==> src/rtl/conv_pkg.sv <==
// Shared types and defaults for the convolutor job driver.
// Holds default widths, the FSM state enum and the job struct.
package conv_pkg;

    localparam int OP_W_DEF       = 6;
    localparam int RES_W_DEF      = 4;
    localparam int LATENCY_DEF    = 8;
    localparam int FIFO_DEPTH_DEF = 4;

    typedef enum logic [2:0] {
        IDLE,
        LAUNCH,
        WAIT,
        CAPTURE,
        HOLD
    } state_t;

    // Operand pair as it appears on the convolutor bus: {b, a}.
    typedef struct packed {
        logic [OP_W_DEF-1:0] b;
        logic [OP_W_DEF-1:0] a;
    } job_t;

endpackage

==> src/rtl/conv_job_fifo.sv <==
// Synchronous job FIFO, power-of-2 depth, async active-high reset.
// Ports: clk, reset, push/wdata, pop/rdata, full, empty, count.
module conv_job_fifo #(
    parameter int DEPTH = 4,
    parameter int WIDTH = 12,
    localparam int AW = $clog2(DEPTH),
    localparam int CW = AW + 1
) (
    input  logic             clk,
    input  logic             reset,
    input  logic             push,
    input  logic [WIDTH-1:0] wdata,
    input  logic             pop,
    output logic [WIDTH-1:0] rdata,
    output logic             full,
    output logic             empty,
    output logic [CW-1:0]    count
);

    logic [WIDTH-1:0] mem [DEPTH];
    logic [AW-1:0]    wr_ptr;
    logic [AW-1:0]    rd_ptr;
    logic [CW-1:0]    cnt_q;
    logic             do_push;
    logic             do_pop;

    assign full    = (cnt_q == CW'(DEPTH));
    assign empty   = (cnt_q == '0);
    assign count   = cnt_q;
    assign rdata   = mem[rd_ptr];
    assign do_push = push && !full;
    assign do_pop  = pop && !empty;

    // Pointers wrap naturally because DEPTH is a power of two.
    always_ff @(posedge clk or posedge reset) begin
        if (reset) begin
            wr_ptr <= '0;
            rd_ptr <= '0;
            cnt_q  <= '0;
        end else begin
            if (do_push) wr_ptr <= wr_ptr + AW'(1);
            if (do_pop)  rd_ptr <= rd_ptr + AW'(1);
            unique case ({do_push, do_pop})
                2'b10:   cnt_q <= cnt_q + CW'(1);
                2'b01:   cnt_q <= cnt_q - CW'(1);
                default: cnt_q <= cnt_q;
            endcase
        end
    end

    always_ff @(posedge clk) begin
        if (do_push) mem[wr_ptr] <= wdata;
    end

endmodule

==> src/rtl/conv_job_driver.sv <==
// Host-side initiator for the AND-popcount convolutor: queues jobs,
// launches each one, waits LATENCY cycles and returns the result.
// Ports: clk, reset (async, high); job_valid/job_ready/job_a/job_b;
// conv_operands {B,A}, conv_start, conv_result; res_valid/res_ready/
// res_data; busy; mismatch. Optional CONV_CHECK_EN adds a result
// checker that sets the sticky mismatch flag.
module conv_job_driver
    import conv_pkg::*;
#(
    parameter int OP_W       = OP_W_DEF,
    parameter int RES_W      = RES_W_DEF,
    parameter int LATENCY    = LATENCY_DEF,
    parameter int FIFO_DEPTH = FIFO_DEPTH_DEF
) (
    input  logic              clk,
    input  logic              reset,
    input  logic              job_valid,
    output logic              job_ready,
    input  logic [OP_W-1:0]   job_a,
    input  logic [OP_W-1:0]   job_b,
    output logic [2*OP_W-1:0] conv_operands,
    output logic              conv_start,
    input  logic [RES_W-1:0]  conv_result,
    output logic              res_valid,
    input  logic              res_ready,
    output logic [RES_W-1:0]  res_data,
    output logic              busy,
    output logic              mismatch
);

    localparam int JW   = 2 * OP_W;
    localparam int CW   = $clog2(FIFO_DEPTH) + 1;
    localparam int CNTW = $clog2(LATENCY + 1);

    state_t            state_q;
    state_t            state_d;
    logic [CNTW-1:0]   cnt_q;
    logic [CNTW-1:0]   cnt_d;
    logic [JW-1:0]     ops_q;
    logic [JW-1:0]     ops_d;
    logic              load_ops;
    logic [RES_W-1:0]  res_data_q;
    logic              res_valid_q;

    logic              fifo_push;
    logic              fifo_pop;
    logic [JW-1:0]     fifo_rdata;
    logic              fifo_full;
    logic              fifo_empty;
    logic [CW-1:0]     fifo_count;

    assign job_ready = !fifo_full;
    assign fifo_push = job_valid && job_ready;
    assign fifo_pop  = (state_q == CAPTURE);

    conv_job_fifo #(
        .DEPTH (FIFO_DEPTH),
        .WIDTH (JW)
    ) u_fifo (
        .clk   (clk),
        .reset (reset),
        .push  (fifo_push),
        .wdata ({job_b, job_a}),
        .pop   (fifo_pop),
        .rdata (fifo_rdata),
        .full  (fifo_full),
        .empty (fifo_empty),
        .count (fifo_count)
    );

    // A HOLD->LAUNCH taken on a same-cycle push into an empty FIFO
    // has no head yet, so the incoming job is forwarded directly.
    assign ops_d = fifo_empty ? {job_b, job_a} : fifo_rdata;

    always_comb begin
        state_d  = state_q;
        cnt_d    = cnt_q;
        load_ops = 1'b0;
        unique case (state_q)
            IDLE: begin
                if (!fifo_empty) begin
                    state_d  = LAUNCH;
                    load_ops = 1'b1;
                end
            end
            LAUNCH: begin
                state_d = WAIT;
                cnt_d   = CNTW'(LATENCY - 1);
            end
            WAIT: begin
                if (cnt_q == '0) state_d = CAPTURE;
                else             cnt_d   = cnt_q - CNTW'(1);
            end
            CAPTURE: begin
                state_d = HOLD;
            end
            HOLD: begin
                if (res_ready) begin
                    if (!fifo_empty || fifo_push) begin
                        state_d  = LAUNCH;
                        load_ops = 1'b1;
                    end else begin
                        state_d = IDLE;
                    end
                end
            end
            default: state_d = IDLE;
        endcase
    end

    always_ff @(posedge clk or posedge reset) begin
        if (reset) begin
            state_q     <= IDLE;
            cnt_q       <= '0;
            ops_q       <= '0;
            res_data_q  <= '0;
            res_valid_q <= 1'b0;
        end else begin
            state_q <= state_d;
            cnt_q   <= cnt_d;
            if (load_ops) ops_q <= ops_d;
            if (state_q == CAPTURE) begin
                res_data_q  <= conv_result;
                res_valid_q <= 1'b1;
            end else if (res_valid_q && res_ready) begin
                res_valid_q <= 1'b0;
            end
        end
    end

    // The convolutor is held in reset whenever the driver is.
    assign conv_start    = reset || (state_q == LAUNCH);
    assign conv_operands = ops_q;
    assign res_valid     = res_valid_q;
    assign res_data      = res_data_q;
    assign busy          = (state_q != IDLE) || (fifo_count != '0);

`ifdef CONV_CHECK_EN
    logic [RES_W-1:0] ref_res;
    logic             mismatch_q;

    always_comb begin
        ref_res = '0;
        for (int i = 0; i < OP_W; i++) begin
            ref_res = ref_res + RES_W'(ops_q[i] & ops_q[OP_W+i]);
        end
    end

    always_ff @(posedge clk or posedge reset) begin
        if (reset) begin
            mismatch_q <= 1'b0;
        end else if (state_q == CAPTURE && conv_result != ref_res) begin
            mismatch_q <= 1'b1;
        end
    end

    assign mismatch = mismatch_q;
`else
    assign mismatch = 1'b0;
`endif

endmodule
==> config.mk <==
export PLATFORM = ihp-sg13g2
export DESIGN_NAME = conv_job_driver
export DESIGN_NICKNAME = d
export VERILOG_FILES = /design/src/rtl/conv_pkg.sv /design/src/rtl/conv_job_fifo.sv /design/src/rtl/conv_job_driver.sv
export SDC_FILE = /design/constraint.sdc
export NUM_CORES = 1
export LEC_CHECK = 0
export ABC_CLOCK_PERIOD_IN_PS = 1300
export BUFFER_PORTS_ARGS = -buffer_cell sg13g2_buf_2
export CAP_MARGIN = 10
export CORE_MARGIN = 20
export CORE_UTILIZATION = 59
export CTS_BUF_LIST = sg13g2_buf_8
export DETAILED_ROUTE_END_ITERATION = 16
export GPL_TIMING_DRIVEN = 0
export PLACE_DENSITY = 0.83
export SYNTH_ARGS = -nofsm -noshare
export SYNTH_HDL_FRONTEND = slang
export SYNTH_SLANG_ARGS = --single-unit
==> constraint.sdc <==
create_clock -name clk -period 1.3 [get_ports clk]
set_input_delay 0.065 -clock clk [delete_from_list [all_inputs] [get_ports clk]]
set_output_delay 0.065 -clock clk [all_outputs]
set_load 0.005 [all_outputs]
==> flow_metrics.tcl, run 1 <==
set metrics [dict create \
    port_buffers 39 \
    hold_viol 0 \
    post-route-min-period_ns 1.24 \
    synth_cells 300 \
    synth_top_flop_cell "dfrbpq_1" \
    fin_skew_ns 0.00569 \
    crit_required_ns 1.41 \
    end_kind "register" \
    firstDrtPassIters 5 \
    overflow 0 \
    finalCritPeriodShare 0.950 \
    clock_latency_ns 0.23 \
    gp_congestion 0.510 \
    worstPathArrival_ns 1.34 \
    fin_area_sq_um 8120 \
    clkTransAtPathRegs_ns 0.03 \
    crit_path_cell_trace "buf_8, buf_4, nor2_2, a21oi_2, and2_2, buf_2, buf_8, mux2_1" \
    place_inst 406 \
    die_y_um 147 \
    cts_sinks 79 \
    grt_pass1_vias 2702 \
    violations "max-fanout violations" \
    setup_viol_count_final 0 \
    cp_slowest_cell "dfrbpq_1" \
    grt_pass1_wl_um 17900 \
    ff2ff_path_depth 8 \
    postRouteAntennaNets 0 \
    min_path_type "in -> reg" \
    fp.dieW_um 147 \
    min_path_cells 2 \
    route.vias.total 2549 \
    layout.nets 456 \
    drive_gt1_frac 0.205 \
    antenna_found_initial 0 \
    start_util 0.618 \
    wl_per_cell_um 26.9 \
    yosysSeqAreaShare 0.578 \
    antenna_cells 0 \
    cts_buffer_depth 2 \
    grt_max_degree 17 \
    fmax_mhz 810 \
    power_density_nw_per_um2 1250 \
    drt_iter0_drc 132 \
    ys_ff_latch 79 \
    core_area_sq_um 10800 \
    via_per_inst 5.86 \
    crit_top_cell "buf_8" \
    cts_made_buffers 17 \
    netlist.area_leader.share 0.578 \
    syn2layout_area_growth_pct 21.4 \
    critPathKind "reg -> reg" \
    worstMarginPinSlew_ns 0.297 \
    rows 27 \
    hpwl_um 8590 \
    slew_violations 0 \
    synth_cell_type_count 32 \
    ys_warn_count 1 \
    synth_area_leaders "dfrbpq_1 58%, mux2_1 14%, mux4_1 6.8%" \
    cts_tree "built" \
    synth.most_common_cell "dfrbpq_1" \
    synth_area_sq_um 6690 \
    cp_max_fo 8 \
    leakage_nw 231 \
    track_usage 0.0758 \
    total_power_w 0.0101 \
    finalHoldWorstSlack_ns 0.0432 \
    cap_violations 0 \
    routed_wl_um 11700 \
    htreeDepth 4 \
    synth_top_area_cell "dfrbpq_1" \
    die-area_sq_um 21500 \
    peakVddDrop_mv 10.4 \
    max_slew_margin 0.882 \
    synth_area_per_cell_sq_um 22.3 \
    drc 0 \
    status "complete, but fails checks" \
    fin_cells 435 \
    final_util 0.750 \
    drv_fanout 1 \
    crit_path_start_kind "register" \
    num_io_pins 41 \
    ys_top_cells_by_count "79 x dfrbpq_1, 53 x mux2_1, 32 x nor2_1" \
    cpPeakStageDelay_ns 0.19 \
    placed_area_sq_um 7530 \
    clockRootBuffer "buf_8" \
    num_tap_cells 0 \
]
==> critical path: cells and delay by family (launching register included) <==
family,cells,cell delay [ns]
buffers and inverters,4,0.42
AND/OR/NAND/NOR,2,0.20
flip-flops,1,0.19
multiplexers,1,0.16
AO/OA/AOI/OAI,1,0.14
==> report_power, final <==
part	internal [W]	switching [W]
Clock	0.000952	0.000602
Sequential	0.00496	0.000447
Combinational	0.00183	0.00132
==> timing repair <==
action                                  4_1_cts  5_1_grt
setup buffers                                 4        6
hold buffers                                  1        0
pin swaps                                     4        3
hold endpoints to repair                      1        0
gates resized for setup                      13       14
endpoints found under the setup margin       40       43
==> routing by layer <==
metal | global-route usage | vias up | wire length, um
Metal1 | - | 1362 | -
Metal2 | 0.192 | 1143 | 6370
Metal3 | 0.119 | 44 | 5140
Metal4 | 0.00107 | 0 | 186
Metal5 | 0 | - | 0
==> cell families (layout without fill, tap and decap cells) <==
group / after synthesis / count (layout) / share of synthesized area
and+or+nand+nor: 102 / 102 / 0.131
buffers and inverters: 26 / 114 / 0.0347
xor gates and xnor gates: 4 / 4 / 0.00867
muxes: 65 / 65 / 0.212
AOI/OAI and AO/OA: 22 / 22 / 0.0333
DFF: 79 / 79 / 0.578
other: 2 / 49 / 0.00217
==> final timing paths <==
path                       slack (ns)            start                 to
setup / recovery                 0.06  u_fifo.count[1]  u_fifo.mem[1][11]
hold / removal                   0.04   conv_result[2]        res_data[2]
setup reg to reg                 0.06  u_fifo.count[1]  u_fifo.mem[1][11]
hold reg to reg                  0.31        res_valid          res_valid
max in group asynchronous        0.66            reset        res_data[2]
min in group asynchronous        0.30            reset   conv_operands[8]
==> layout make-up <==
cell class	count	area, sq um
buffer	18	189
clock buffer	17	401
clock inverter	1	5.44
fill	433	2700
inverter	8	43.5
multi-input combinational	193	2600
sequential	79	3870
tie	49	356
timing repair buffer	70	660
==> through the flow <==
stage | TNS (ns) | setup WS, ns
2_1_floorplan | 0 | 0.308
6_report | 0 | 0.0648
3_5_place_dp | -7.45 | -0.236
3_3_place_gp | 0 | 0.158
5_1_grt | -0.00179 | -0.00108
4_1_cts | 0 | 0.00244
==> placed cells by master, fill, tap and decap left out, types with 3 or more instances in the layout <==
cell / instances
dfrbpq_1: 79
buf_2: 53
mux2_1: 53
tiehi: 48
nor2_1: 31
nor3_1: 28
buf_1: 22
buf_8: 19
mux4_1: 12
o21ai_1: 11
buf_4: 10
inv_1: 9
nand2_1: 7
nor2b_1: 6
nand3_1: 5
a21oi_1: 5
or2_1: 5
nand2b_1: 5
nand3b_1: 3
==> state kept, by name, summed over array words and instances, names as in the netlist <==
register,cells
u_fifo.mem,48
conv_operands,12
cnt_q,4
res_data,4
state_q,3
u_fifo.count,3
u_fifo.rd_ptr,2
u_fifo.wr_ptr,2
res_valid,1
Note: power is estimated with default switching activity, not from simulation.
==> run 2: changes to the inputs <==
CORE_UTILIZATION = 31   (was 59)
PLACE_DENSITY = 0.57   (was 0.83)
SKIP_LAST_GASP = 1   (was default)
==> run 2 against run 1 <==
  * Highest routed layer unchanged
  * Global-route usage is 2.6 points lower
  * Largest power group unchanged
  * Setup slack worse by 0.021 ns
  * First-iteration DRC count down 23%
  * Critical path depth up 2
  * The flow still finishes with violations (max-fanout violations)
==> flow_metrics.tcl, run 2 (same netlist as run 1, synthesis figures left out) <==
set metrics [dict create \
    status "complete, but fails checks" \
    violations "max-fanout violations" \
    die-area_sq_um 34900 \
    fin_cells 438 \
    n_fill_cell 1294 \
    rows 38 \
    path_delay_family "buffers and inverters" \
    syn2layout_area_growth_pct 22.3 \
    worstMarginPinSlew_ns 0.317 \
    grt_pass1_vias 2756 \
    fmax_mhz 796 \
    rsz0062_at_grt "true" \
    grt_pass1_wl_um 18800 \
    cp_max_fo 8 \
    cts_buffer_depth 2 \
    antenna_cells 0 \
    most-common-layout-cells "79 x dfrbpq_1, 55 x buf_2, 53 x mux2_1" \
    power_density_nw_per_um2 1240 \
    largest_reg_flops 48 \
    firstDrtPassIters 4 \
    cap_violations 0 \
    wl_metal4_um 198 \
    crit_path_start_kind "register" \
    clockRootBuffer "buf_8" \
    hpwl_um 9050 \
    total_power_w 0.0102 \
    peakVddDrop_mv 6.55 \
    hold_viol 0 \
    fin_skew_ns 0.00395 \
    seqCellArea_sq_um 3870 \
    drv_fanout 1 \
    max_slew_margin 0.873 \
    cpPeakStageDelay_ns 0.19 \
    wl_metal3_um 6000 \
    antenna_found_initial 0 \
    leakage_nw 851 \
    postRouteAntennaNets 0 \
    cts_made_buffers 17 \
    route.vias.total 2536 \
    worst-path-buf-inv 6 \
    finalCritPeriodShare 0.966 \
    via_per_inst 5.79 \
    fp.dieW_um 187 \
    wl_metal2_um 6160 \
    drive_gt1_frac 0.210 \
    num_io_pins 41 \
    post-route-min-period_ns 1.26 \
    port_buffers 39 \
    grt_max_degree 17 \
    top_register "u_fifo.mem" \
    cp_slowest_cell "dfrbpq_1" \
    wl_per_cell_um 28.2 \
    num_tap_cells 0 \
    drt_iter0_drc 102 \
    clkTransAtPathRegs_ns 0.03 \
    critPathKind "reg -> reg" \
    track_usage 0.0501 \
    crit_required_ns 1.41 \
    crit_path_cell_trace "buf_8, buf_4, nor2_2, a21oi_2, nand3b_1, buf_1, buf_1, buf_1, buf_1, mux2_1" \
    clock_latency_ns 0.23 \
    htreeDepth 4 \
    slew_violations 0 \
    setup_viol_count_final 0 \
    drc 0 \
    die_y_um 187 \
    final_common_cell "dfrbpq_1" \
    layout.nets 459 \
    crit_top_cell "buf_1" \
    gp_congestion 0.479 \
    place_inst 406 \
    worstPathArrival_ns 1.36 \
    core_area_sq_um 21000 \
    finalHoldWorstSlack_ns 0.0309 \
    end_kind "register" \
    cts_sinks 79 \
    overflow 0 \
    min_path_type "in -> reg" \
    routed_wl_um 12400 \
    cts_tree "built" \
    start_util 0.318 \
    multi_input_area_sq_um 2600 \
]
run 2: final cells by class:
| class | count | area share |
|---|---|---|
| Sequential cell | 79 | 0.473 |
| Tie cell | 49 | 0.0434 |
| Multi-Input combinational cell | 193 | 0.317 |
| Inverter | 8 | 0.00532 |
| Timing Repair Buffer | 74 | 0.0893 |
| Buffer | 17 | 0.0222 |
| Clock inverter | 1 | 0.000665 |
| Clock buffer | 17 | 0.0490 |
run 2: per-stage QoR:
step           instance area (sq um)  setup TNS [ns]  setup WS [ns]  utilization
6_report                        8190               0         0.0441        0.389
5_1_grt                         8190          -0.251        -0.0504        0.389
4_1_cts                         8060         -0.0463        -0.0272        0.383
3_5_place_dp                    7530           -9.28         -0.268        0.358
3_3_place_gp                    7390               0          0.107        0.351
2_1_floorplan                   7030               0          0.308            -
run 2: power breakdown:
part | internal (W) | switching, W | total [W]
clock network | 0.000953 | 0.000633 | 0.00159
registers | 0.00496 | 0.000452 | 0.00541
logic | 0.00187 | 0.00132 | 0.00319
run 2: worst paths after layout:
| kind | start | to | slack, ns | cells after the start |
|---|---|---|---|---|
| worst max-delay path | u_fifo.count[1] | u_fifo.mem[2][3] | 0.04 | 10 |
| worst min-delay path | conv_result[2] | res_data[2] | 0.03 | 2 |
| worst max register to register | u_fifo.count[1] | u_fifo.mem[2][3] | 0.04 | 10 |
| worst min register to register | res_valid | res_valid | 0.30 | 2 |
| max in group asynchronous | reset | cnt_q[2] | 0.42 | 6 |
| min in group asynchronous | reset | u_fifo.rd_ptr[1] | 0.20 | 3 |
run 2: per-layer routing:
metal / up-vias / track usage / part of all wire
Metal1: 1358 / - / -
Metal2: 1139 / 0.114 / 0.50
Metal3: 39 / 0.0886 / 0.49
Metal4: 0 / 0 / 0.016
Metal5: - / 0 / 0
run 2: repair_timing:
action                                  in CTS  in global routing
gates resized for setup                     17                 16
hold endpoints to repair                     1                  0
endpoints found under the setup margin      43                 46
pin swaps                                    3                  3
setup buffers                                8                  7
hold buffers                                 1                  0
